`config.mk`:
```
export PLATFORM = asap7
export DESIGN_NAME = arbiter_n_to_1_response_flat
export DESIGN_NICKNAME = d
export VERILOG_FILES = /design/src/rtl/arbiter_n_to_1_response_pkg.sv /design/src/rtl/arbiter_n_to_1_response_if.sv /design/src/rtl/arbiter_n_to_1_response_fifo.sv /design/src/rtl/arbiter_n_to_1_response_rr.sv /design/src/rtl/arbiter_n_to_1_response.sv /design/src/flat_wrapper.sv
export SDC_FILE = /design/constraint.sdc
export NUM_CORES = 2
export LEC_CHECK = 0
export ABC_AREA = 1
export BUFFER_PORTS_ARGS = -buffer_cell BUFx4_ASAP7_75t_R
export CORE_ASPECT_RATIO = 0.9
export CORE_UTILIZATION = 35
export CORNER = BC
export CTS_BUF_LIST = BUFx4_ASAP7_75t_R BUFx8_ASAP7_75t_R
export CTS_CLUSTER_SIZE = 40
export DETAILED_ROUTE_END_ITERATION = 7
export GPL_TIMING_DRIVEN = 0
export PLACE_DENSITY_LB_ADDON = 0.15
export SETUP_SLACK_MARGIN = 10.0
export SYNTH_ARGS = -nofsm -noshare
export SYNTH_HDL_FRONTEND = slang
export SYNTH_SLANG_ARGS = --single-unit
export TNS_END_PERCENT = 20
```
`constraint.sdc`:
```
# times in ps, capacitances in fF
create_clock -name ap_clk -period 320 [get_ports ap_clk]
set_input_delay 32 -clock ap_clk [delete_from_list [all_inputs] [get_ports ap_clk]]
set_output_delay 32 -clock ap_clk [all_outputs]
set_load 10 [all_outputs]
```
`src/rtl/arbiter_n_to_1_response_pkg.sv`:
```
// rtl/arbiter_n_to_1_response_pkg.sv - shared packet/FIFO-status types and round-robin index helper
package arbiter_n_to_1_response_pkg;

  localparam int MAX_MEMORY_RECEIVER = 16;

  typedef struct packed {
    logic [7:0]  tag;
    logic [31:0] addr;
    logic [31:0] data;
  } MemoryPacketPayload;

  typedef struct packed {
    logic               valid;
    MemoryPacketPayload payload;
  } MemoryPacket;

  typedef struct packed {
    logic rd_en;
  } FIFOStateSignalsInput;

  typedef struct packed {
    logic full;
    logic empty;
    logic valid;
    logic prog_full;
    logic rst_busy;
  } FIFOStateSignalsOutput;

  function automatic int rr_index(input int base, input int offset, input int n);
    return (base + offset) % n;
  endfunction

endpackage

```
`src/rtl/arbiter_n_to_1_response_if.sv`:
```
// rtl/arbiter_n_to_1_response_if.sv - producer/consumer bus bundle for the N-to-1 response merger
interface arbiter_n_to_1_response_if #(
  parameter int NUM_MEMORY_RECEIVER = 2
);
  import arbiter_n_to_1_response_pkg::*;

  MemoryPacket           [NUM_MEMORY_RECEIVER-1:0] response_in;
  FIFOStateSignalsInput                            fifo_response_signals_in;
  FIFOStateSignalsOutput [NUM_MEMORY_RECEIVER-1:0] fifo_response_signals_out;
  MemoryPacket                                     response_out;
  logic                                            fifo_setup_signal;

  modport slave (
    input  response_in, fifo_response_signals_in,
    output fifo_response_signals_out, response_out, fifo_setup_signal
  );

  modport master (
    output response_in, fifo_response_signals_in,
    input  fifo_response_signals_out, response_out, fifo_setup_signal
  );

endinterface

```
`src/rtl/arbiter_n_to_1_response_fifo.sv`:
```
// rtl/arbiter_n_to_1_response_fifo.sv - sync FWFT buffer with reset-busy window and prog_full
module xpm_fifo_sync_wrapper #(
  parameter int DEPTH       = 16,
  parameter int PROG_THRESH = 8,
  parameter int WIDTH       = 8
) (
  input  logic             clk,
  input  logic             srst,
  input  logic             wr_en,
  input  logic [WIDTH-1:0] din,
  input  logic             rd_en,
  output logic [WIDTH-1:0] dout,
  output logic             valid,
  output logic             empty,
  output logic             full,
  output logic             prog_full,
  output logic             wr_rst_busy,
  output logic             rd_rst_busy
);
  localparam int AW = $clog2(DEPTH);
  localparam int CW = $clog2(DEPTH + 1);
  localparam logic [2:0] BUSY_CYCLES = 3'd4;

  logic [WIDTH-1:0] mem [DEPTH];
  logic [AW-1:0]    wr_ptr, rd_ptr;
  logic [CW-1:0]    mem_count, total;
  logic             mid_valid, out_valid;
  logic [WIDTH-1:0] mid_data, out_data;
  logic [2:0]       busy_cnt;
  logic             busy, wr_accept, pop, out_load, mid_load;

  // Registered RAM read feeds a mid stage, which feeds the FWFT head register.
  assign busy      = (busy_cnt != 3'd0);
  assign total     = mem_count + CW'(mid_valid) + CW'(out_valid);
  assign wr_accept = wr_en && !busy && (total < CW'(DEPTH));
  assign pop       = rd_en && out_valid;
  assign out_load  = mid_valid && (!out_valid || pop);
  assign mid_load  = (mem_count != '0) && (!mid_valid || out_load);

  always_ff @(posedge clk) begin
    if (srst) begin
      busy_cnt  <= BUSY_CYCLES;
      wr_ptr    <= '0;
      rd_ptr    <= '0;
      mem_count <= '0;
      mid_valid <= 1'b0;
      out_valid <= 1'b0;
    end else begin
      if (busy) busy_cnt <= busy_cnt - 3'd1;
      if (wr_accept) wr_ptr <= wr_ptr + 1'b1;
      if (mid_load) rd_ptr <= rd_ptr + 1'b1;
      mem_count <= mem_count + CW'(wr_accept) - CW'(mid_load);
      if (mid_load) mid_valid <= 1'b1;
      else if (out_load) mid_valid <= 1'b0;
      if (out_load) out_valid <= 1'b1;
      else if (pop) out_valid <= 1'b0;
    end
  end

  always_ff @(posedge clk) begin
    if (wr_accept) mem[wr_ptr] <= din;
    if (mid_load) mid_data <= mem[rd_ptr];
    if (out_load) out_data <= mid_data;
  end

  assign dout        = out_data;
  assign valid       = out_valid;
  assign empty       = !out_valid;
  assign full        = busy || (total == CW'(DEPTH));
  assign prog_full   = busy || (total >= CW'(PROG_THRESH));
  assign wr_rst_busy = busy;
  assign rd_rst_busy = busy;

endmodule

```
`src/rtl/arbiter_n_to_1_response_rr.sv`:
```
// rtl/arbiter_n_to_1_response_rr.sv - round-robin arbiter: scan from ptr, one-hot grant and next pointer
module rr_arbiter_n #(
  parameter int N = 2
) (
  input  logic [N-1:0]         req,
  input  logic                 en,
  input  logic [$clog2(N)-1:0] ptr,
  output logic [N-1:0]         grant,
  output logic [$clog2(N)-1:0] grant_idx,
  output logic                 grant_valid,
  output logic [$clog2(N)-1:0] ptr_next
);
  import arbiter_n_to_1_response_pkg::*;

  localparam int IW = $clog2(N);

  always_comb begin
    grant       = '0;
    grant_idx   = ptr;
    grant_valid = 1'b0;
    ptr_next    = ptr;
    for (int k = 0; k < N; k++) begin
      if (en && !grant_valid && req[rr_index(int'(ptr), k, N)]) begin
        grant_valid = 1'b1;
        grant_idx   = IW'(rr_index(int'(ptr), k, N));
      end
    end
    if (grant_valid) begin
      grant[grant_idx] = 1'b1;
      ptr_next         = IW'(rr_index(int'(grant_idx), 1, N));
    end
  end

endmodule

```
`src/rtl/arbiter_n_to_1_response.sv`:
```
// rtl/arbiter_n_to_1_response.sv - merges N buffered packet streams into one registered output
module arbiter_n_to_1_response #(
  parameter int NUM_MEMORY_RECEIVER = 2,
  parameter int FIFO_DEPTH          = 16,
  parameter int PROG_THRESH         = 8
) (
  input  logic                            ap_clk,
  input  logic                            areset_n,
  arbiter_n_to_1_response_if.slave        resp_if
);
  import arbiter_n_to_1_response_pkg::*;

  localparam int N  = (NUM_MEMORY_RECEIVER > MAX_MEMORY_RECEIVER) ? MAX_MEMORY_RECEIVER
                                                                   : NUM_MEMORY_RECEIVER;
  localparam int IW = $clog2(N);
  localparam int PW = $bits(MemoryPacketPayload);
  localparam FIFOStateSignalsOutput STATUS_RST = '{full: 1'b1, empty: 1'b1, valid: 1'b0,
                                                  prog_full: 1'b1, rst_busy: 1'b1};

  MemoryPacket           [N-1:0] in_q;
  MemoryPacket                   out_q;
  FIFOStateSignalsOutput [N-1:0] status_q;
  logic                          rd_en_q, setup_q, grant_valid;
  logic [1:0]                    srst_sync;
  logic [IW-1:0]                 ptr, ptr_next, grant_idx;
  logic [N-1:0]                  req, grant, wr_busy, rd_busy, b_empty, b_full, b_pfull;
  logic [PW-1:0]                 head [N];

  // Buffers enter reset immediately with areset_n but leave it two edges later.
  always_ff @(posedge ap_clk or negedge areset_n) begin
    if (!areset_n) srst_sync <= 2'b11;
    else           srst_sync <= {srst_sync[0], 1'b0};
  end

  for (genvar i = 0; i < N; i++) begin : g_buf
    xpm_fifo_sync_wrapper #(
      .DEPTH(FIFO_DEPTH), .PROG_THRESH(PROG_THRESH), .WIDTH(PW)
    ) u_fifo (
      .clk(ap_clk), .srst(srst_sync[1]),
      .wr_en(in_q[i].valid), .din(in_q[i].payload),
      .rd_en(grant[i]), .dout(head[i]), .valid(req[i]), .empty(b_empty[i]),
      .full(b_full[i]), .prog_full(b_pfull[i]),
      .wr_rst_busy(wr_busy[i]), .rd_rst_busy(rd_busy[i])
    );
  end

  rr_arbiter_n #(.N(N)) u_rr (
    .req(req), .en(rd_en_q && !setup_q), .ptr(ptr),
    .grant(grant), .grant_idx(grant_idx), .grant_valid(grant_valid), .ptr_next(ptr_next)
  );

  always_ff @(posedge ap_clk or negedge areset_n) begin
    if (!areset_n) begin
      in_q     <= '0;
      out_q    <= '0;
      rd_en_q  <= 1'b0;
      setup_q  <= 1'b1;
      ptr      <= '0;
      for (int i = 0; i < N; i++) status_q[i] <= STATUS_RST;
    end else begin
      for (int i = 0; i < N; i++) begin
        in_q[i]     <= resp_if.response_in[i];
        status_q[i] <= '{full: b_full[i], empty: b_empty[i], valid: req[i],
                         prog_full: b_pfull[i], rst_busy: wr_busy[i] | rd_busy[i]};
      end
      rd_en_q     <= resp_if.fifo_response_signals_in.rd_en;
      setup_q     <= |(wr_busy | rd_busy);
      ptr         <= ptr_next;
      out_q.valid <= grant_valid;
      if (grant_valid) out_q.payload <= head[grant_idx];
    end
  end

  assign resp_if.response_out              = out_q;
  assign resp_if.fifo_response_signals_out = status_q;
  assign resp_if.fifo_setup_signal         = setup_q;

endmodule
```
`src/flat_wrapper.sv`:
```
// flat-port wrapper written by rule: the top's interface ports become plain ports
module arbiter_n_to_1_response_flat import arbiter_n_to_1_response_pkg::*;
#(
  parameter int NUM_MEMORY_RECEIVER = 2,
  parameter int FIFO_DEPTH          = 16,
  parameter int PROG_THRESH         = 8
)
  (ap_clk, areset_n, resp_if_response_in, resp_if_fifo_response_signals_in, resp_if_fifo_response_signals_out, resp_if_response_out, resp_if_fifo_setup_signal);
  arbiter_n_to_1_response_if #(.NUM_MEMORY_RECEIVER(NUM_MEMORY_RECEIVER)) resp_if_i ();
  input  logic ap_clk;
  input  logic areset_n;
  input wire logic [$bits(resp_if_i.response_in)-1:0] resp_if_response_in;
  input wire logic [$bits(resp_if_i.fifo_response_signals_in)-1:0] resp_if_fifo_response_signals_in;
  output wire logic [$bits(resp_if_i.fifo_response_signals_out)-1:0] resp_if_fifo_response_signals_out;
  output wire logic [$bits(resp_if_i.response_out)-1:0] resp_if_response_out;
  output wire logic [$bits(resp_if_i.fifo_setup_signal)-1:0] resp_if_fifo_setup_signal;
  assign resp_if_i.response_in = resp_if_response_in;
  assign resp_if_i.fifo_response_signals_in = resp_if_fifo_response_signals_in;
  assign resp_if_fifo_response_signals_out = resp_if_i.fifo_response_signals_out;
  assign resp_if_response_out = resp_if_i.response_out;
  assign resp_if_fifo_setup_signal = resp_if_i.fifo_setup_signal;
  arbiter_n_to_1_response #(.NUM_MEMORY_RECEIVER(NUM_MEMORY_RECEIVER), .FIFO_DEPTH(FIFO_DEPTH), .PROG_THRESH(PROG_THRESH)) u_core (.ap_clk(ap_clk), .areset_n(areset_n), .resp_if(resp_if_i));
endmodule
```
; ---- Word-level counts from Yosys, hierarchy flattened
; Memory sizes are Yosys's and may differ from the RTL's. A register that Yosys moved wholly into a read port is not among the register bits.
; Index checks and enable logic that the tools add are counted.
[word_totals]
wordCells = 138
reg_bits = 414
in_bits = 149
ramBits = 2304
memories = 2
[op_classes]
n_reduce_logical = 40
n_bitwise = 3
muxes = 26
n_eq_ne = 2
order_cmp = 9
n_addsub = 16
[memory_table]
columns = memory, words, width, rd, rd_clocked_by_memory_dff, wr, line_no
row1 = u_core.g_buf[0].u_fifo.mem, 16, 72, 1, 1, 1, arbiter_n_to_1_response_fifo.sv:24  ; logic [WIDTH-1:0] mem [DEPTH];
row2 = u_core.g_buf[1].u_fifo.mem, 16, 72, 1, 1, 1, arbiter_n_to_1_response_fifo.sv:24
[ops]
columns = op, count
row1 = 72-bit two-way mux, 3
row2 = 5-bit by 1-bit adder with 5-bit output, 6
row3 = 1-bit two-way mux, 21
row4 = "4-bit by 1-bit adder with 4-bit output, second input constant", 4
row5 = 1-bit logical AND, 15
row6 = "5-bit == test, second input constant", 2
row7 = "5-bit by 4-bit >= comparator with 1-bit output, second input constant", 2
row8 = "5-bit less-than comparator, second input constant", 2
row9 = 5-bit nonzero test, 2
row10 = 5-bit by 1-bit subtractor with 5-bit output, 2
row11 = 1-bit logical NOT, 8
row12 = 1-bit logical OR, 8
row13 = 2-bit nonzero test, 4
row14 = 3-bit nonzero test, 2
row15 = "3-bit by 1-bit subtractor with 3-bit output, second input constant", 2
row16 = "1-bit by 2-bit less-than comparator with 1-bit output, second input constant", 2
row17 = "2-bit by 3-bit less-than comparator with 1-bit output, second input constant", 1
row18 = "1-bit adder, second input constant", 2
row19 = "2-bit >= comparator, second input constant", 1
row20 = 2-bit two-way mux, 1
row21 = 1-bit inverter with 2-bit output, 1
row22 = 2-bit bitwise OR, 1
row23 = 2-bit OR reduction, 1
row24 = "1-bit bitwise AND, first input constant", 1
row25 = other kinds (2), 2

; ---- Depth between registers and ports, before layout
[depth]
depth_word = 19
ltp_mapped = 15

; ---- Cells and area by module
; Synthesis repeated with hierarchy kept, for this count alone.
[unflattened]
hier_cells = 14707
area_unflattened_um2 = 1945.716
[by_module_without_submodules]
columns = mod, n_inst, cells_each, seq_area_each_um2, area_per_inst_um2
row1 = xpm_fifo_sync_wrapper (u_core.g_buf[0].u_fifo), 1, 6950, 383.162, 899.411
row2 = xpm_fifo_sync_wrapper (u_core.g_buf[1].u_fifo), 1, 6947, 383.162, 899.251
row3 = arbiter_n_to_1_response, 1, 796, 88.705, 145.742
row4 = rr_arbiter_n, 1, 14, 0.000, 1.312

; ---- Least setup slack after synthesis
; OpenSTA, ideal clock, no wires.
[synth_path]
path_type = reg2reg
startpoint = register u_core.setup_q (netlist: u_core.resp_if.fifo_setup_signal)
endpoint = register u_core.g_buf[1].u_fifo.mem_count[4]
arrival_time_ps = 307.1
setup_ps = 15.3
stages_incl_launch_ff = 16
slack_ps = -2.4
cell_sequence = DFFASRHQNx1 > INVx2 > NOR2x2 > OAI21x1 > NAND2x1 > OAI21x1 > INVx2 > NAND2x1 > NAND2x1 > AND2x2 > FAx1 > INVx1 > NAND2x1 > OA22x2 > OR2x2 > AND3x1
[synth_via]
elab_chain_len = 19
word_cells_on_any_way = 21
[synth_lines]
columns = element, line_no
row1 = start: declaration, arbiter_n_to_1_response.sv:23  ; logic rd_en_q, setup_q, grant_valid;
row2 = start signal: assignment, arbiter_n_to_1_response.sv:67  ; setup_q <= |(wr_busy | rd_busy);
row3 = 1-bit logical NOT *, arbiter_n_to_1_response.sv:48  ; .req(req), .en(rd_en_q && !setup_q), .ptr(ptr),
row4 = 1-bit logical AND *, arbiter_n_to_1_response.sv:48
row5 = 1-bit logical AND, arbiter_n_to_1_response_rr.sv:23  ; if (en && !grant_valid && req[rr_index(int'(ptr), k, N)]) begin
row6 = 1-bit two-way mux, arbiter_n_to_1_response_rr.sv:23
row7 = 1-bit logical NOT, arbiter_n_to_1_response_rr.sv:23
row8 = 1-bit logical AND (2 in a row), arbiter_n_to_1_response_rr.sv:23
row9 = 1-bit two-way mux, arbiter_n_to_1_response_rr.sv:23
row10 = 1-bit by 2-bit less-than comparator with 1-bit output (not written as such) / 1-bit >= comparator (equally long branches), arbiter_n_to_1_response_rr.sv:29  ; grant[grant_idx] = 1'b1;
row11 = [2 not listed], -
row12 = 1-bit demux with 1-bit select, arbiter_n_to_1_response_rr.sv:29
row13 = 2-bit two-way mux *, arbiter_n_to_1_response_rr.sv:28  ; if (grant_valid) begin
row14 = 1-bit logical AND *, arbiter_n_to_1_response_fifo.sv:36  ; assign pop = rd_en && out_valid;
row15 = 1-bit logical OR *, arbiter_n_to_1_response_fifo.sv:37  ; assign out_load = mid_valid && (!out_valid || pop);
row16 = 1-bit logical AND *, arbiter_n_to_1_response_fifo.sv:37
row17 = 1-bit logical OR *, arbiter_n_to_1_response_fifo.sv:38  ; assign mid_load = (mem_count != '0) && (!mid_valid || out_load);
row18 = 1-bit logical AND *, arbiter_n_to_1_response_fifo.sv:38
row19 = 5-bit by 1-bit subtractor with 5-bit output *, arbiter_n_to_1_response_fifo.sv:52  ; mem_count <= mem_count + CW'(wr_accept) - CW'(mid_load);
row20 = end signal: assignment, arbiter_n_to_1_response_fifo.sv:52
row21 = end: declaration, arbiter_n_to_1_response_fifo.sv:26  ; logic [CW-1:0] mem_count, total;
; Mark *: on every way between the ends. The rest lies on a longest branch, timed or not.
; A chain may end at the register's enable or synchronous reset.

; ---- Worst setup path after layout
[layout_path]
startpoint = register u_core.g_buf[1].u_fifo.mem_count[0]
endpoint = memory u_core.g_buf[1].u_fifo.mem[9][24] in the netlist's numbering
[layout_via]
elab_chain_len = 6
[layout_lines]
columns = element, line_no
row1 = 5-bit by 1-bit adder with 5-bit output (2 in a row), arbiter_n_to_1_response_fifo.sv:34  ; assign total = mem_count + CW'(mid_valid) + CW'(out_valid);
row2 = 5-bit less-than comparator, arbiter_n_to_1_response_fifo.sv:35  ; assign wr_accept = wr_en && !busy && (total < CW'(DEPTH));
row3 = 1-bit logical AND, arbiter_n_to_1_response_fifo.sv:35
row4 = 1-bit two-way mux, arbiter_n_to_1_response_fifo.sv:61  ; if (wr_accept) mem[wr_ptr] <= din;
row5 = 1-bit two-way mux (not written as such), arbiter_n_to_1_response_fifo.sv:61
row6 = end: declaration, arbiter_n_to_1_response_fifo.sv:24
; Every way passes these cells.

==> reports/summary.txt <==
status: complete, but fails checks
violated checks: negative setup slack
Lkg Pwr: 1450 nW
worst hold path class: in -> reg
Startpoint Class: flip-flop
Core ar.: 5370 µm²
final count of negative-setup-slack endpoints: 650
overall routing resource usage: 15.2%
drt wl/cell: 4.30 µm
Initial Util: 35.2%
Yosys warnings: 1
Total Nets Final: 16600
commonest non-fill, non-tap cell in the layout: AO21x1
first-pass GRT wire length: 98.6 mm
worst-case vdd ir drop: 9360 µV
DR vias: 155000
most frequent CP cell: BUFx12f
Antenna Violating Nets Remaining: 0
Most used DFF post-synth: DFFHQNx1
most frequent cells in the layout: 3629 x AO21x1, 2623 x DFFHQNx1, 2448 x BUFx2
TritonCTS clock tree: done
Worst EP required: 415 ps
Die W: 79.4 µm
Worst-Margin Slew: 279 ps
Final Hold Viols: 0
Worst path max stage delay: 46 ps
Max-Cap Viols: 0
Fill cells: 26900
die height: 71.7 µm
CTS root buffer: BUFx8
Clock Skew: 14.5 ps
CTS Buffer Depth: 4
Post-Syn Area: 1890 µm²
final core utilization: 40.7%
Final Wtd Congestion: 0.617
CTS clk-pin slew, worst paths: 12 ps
DP HPWL: 52.8 mm
largest net degree at the start of global routing: 77
Setup crit end kind: flip-flop
Seq/Total Area, Yosys: 45.3%
H-tree depth: 5
Arrival @ worst endpoint: 449 ps
largest family of logic cells by synthesized area: compound AO/OA/AOI/OAI gates
fin crit share: 110%
hold slack: 27.6 ps
Async SR Flop Fraction: 8.18%
Adder-Cell Fraction of Synth Area: 0.0432%
power per cell area: 23700 nW/µm²
First-pass DRT Iterations: 5
Crit Path Max Fanout: 9
XOR/XNOR share of the synthesized area: 0.0517%
syn_area_per_cell: 0.134 µm²
Period minus WS final: 354 ps
Inserted Clock Buffers: 350
initial DRC count: 3267
Max-slew headroom: 12.7%
Yosys cell types: 43
antenna cells: 0
Syn-to-layout area delta: 15.8%
drt drc: 0
Ports: 233
total global routing overflow: 0
setup ws final: -33.6 ps
vias in the first global route: 124000
Yosys reg bits: 2862
Rows: 257
clock latency on the worst-skew pair: 115 ps
clk sink count: 2862
Buffers on Ports: 232
Setup TNS Final: -5212 ps
aggregate routed wire length: 75.8 mm
Max Freq: 2.83 GHz
Cell Chain, Critical Path: FAx1 -> NAND2x2 -> NOR2x2 -> OAI21x1 -> OR2x6 -> BUFx6f -> NOR2x2 -> BUFx12f -> BUFx12f -> BUFx6f -> BUFx12f -> BUFx6f -> BUFx12f -> AO21x1 -> OAI21x1
post-synthesis compound-gate area fraction: 36.8%
Setup CP Type: reg -> reg
count of pins over their slew limit: 0
slowest CP cell: DFFHQNx2
Synth Instances: 14100
vias per cell: 8.76
die area: 5690 µm²
RSZ-0062 raised after global routing: yes
fraction of layout cells with a size suffix above 1: 29.7%
simple-gate portion of the synthesized area: 10.2%
per-layer routing:
layer | global-route usage (%) | wire, µm
M2 | 38.7 | 31400
M3 | 27.0 | 32100
M4 | 7.01 | 10600
M5 | 2.28 | 1680
M6 | 0.0150 | 30
M7 | 0 | 5
repair_timing:
action | in CTS | in global routing
endpoints found under the setup margin | 2400 | 2203
pin swaps | 27 | 54
setup buffers | 86 | 104
endpoints found under the hold margin | 283 | 0
gates cloned | 24 | 19
resized for setup | 269 | 250
hold buffers | 1325 | 0
power by group:
| group | internal (W) | switching (W) | total (W) |
|---|---|---|---|
| clock network | 0.00719 | 0.00533 | 0.0125 |
| registers | 0.0166 | 0.00131 | 0.0179 |
| logic | 0.00869 | 0.0126 | 0.0213 |
final timing paths:
path | cells past startpoint | end | slack (ps) | startpoint
setup / recovery | 15 | u_core.g_buf[1].u_fifo.mem[9][24] | -34 | u_core.g_buf[1].u_fifo.mem_count[0]
hold / removal | 8 | u_core.in_q[135] | 28 | resp_if_response_in[135]
setup reg to reg | 15 | u_core.g_buf[1].u_fifo.mem[9][24] | -34 | u_core.g_buf[1].u_fifo.mem_count[0]
hold reg to reg | 1 | u_core.srst_sync[1] | 31 | u_core.srst_sync[0]
max in group asynchronous | 11 | u_core.in_q[127] | 62 | areset_n
min in group asynchronous | 9 | u_core.in_q[84] | 32 | areset_n
cell families (layout without fill, tap and decap cells):
kind of cell               after synthesis  after routing
AOI/OAI and AO/OA                     6898           6898
DFF                                   2862           2862
and+or+nand+nor                       2168           2169
buffers and inverters                 2159           4573
xor gates and xnor gates                 6              6
adders and majority gates                4              4
other                                    2            235
final cells by class:
cell class                      instances  area [µm²]  share of cell area, %
Multi-Input combinational cell       9077         890                   40.7
Sequential cell                      2862         855                   39.1
Timing Repair Buffer                 1790         152                   6.97
Buffer                               1434         127                   5.79
Clock buffer                          577        90.5                   4.14
Inverter                              721        31.6                   1.45
Tap cell                              902        26.3                   1.20
Tie cell                              235        10.3                  0.470
Clock inverter                         51        4.07                  0.186
critical path, delay by kind of cell (launching register included):
family	cells	cell delay [ps]
AND/OR/NAND/NOR	4	66
adder cells (fa/ha/maj)	1	31
buffers and inverters	7	115
AO/OA/AOI/OAI	3	43
flip-flops	1	46
state kept, by name, summed over array words and instances, names as in the netlist, 2 cells and up:
name and count:
u_core.g_buf.u_fifo.busy_cnt 6, u_core.g_buf.u_fifo.dout 144, u_core.g_buf.u_fifo.mem 2304, u_core.g_buf.u_fifo.mem_count 10
u_core.g_buf.u_fifo.mid_data 144, u_core.g_buf.u_fifo.mid_valid 2, u_core.g_buf.u_fifo.rd_ptr 8, u_core.g_buf.u_fifo.valid 2
u_core.g_buf.u_fifo.wr_ptr 8, u_core.in_q 146, u_core.resp_if.fifo_response_signals_out 10, u_core.resp_if.response_out 73
u_core.srst_sync 2
synthesized netlist by cell type (101+ instances only):
master,n,share of area (%)
AO21x1,3629,17
DFFHQNx1,2628,41
OAI21x1,1979,12
BUFx2,1183,4.6
NAND2x1,1054,4.9
OA21x2,729,3.9
INVx1,719,1.7
NOR2x1,607,2.8
AOI21x1,337,2.1
AND2x2,311,1.4
DFFASRHQNx1,234,4.7
BUFx3,169,0.78
AND3x1,141,0.65
OAI22x1,101,0.78
metrics by stage:
| stage | cells | setup WS [ps] | instance area, µm² | power (W) |
|---|---|---|---|---|
| finish | 17600 | -33.6 | 2190 | 0.0517 |
| global route | 17600 | -39.1 | 2190 | 0.0528 |
| global placement | 15500 | -97.4 | 1950 | 0.0388 |
| CTS | 17500 | -14.8 | 2160 | 0.0514 |
| detailed placement | 15500 | -97.4 | 1950 | 0.0388 |
| floorplan | 14300 | 11.2 | 1900 | 0.0339 |
(Power assumes the default switching activity.)
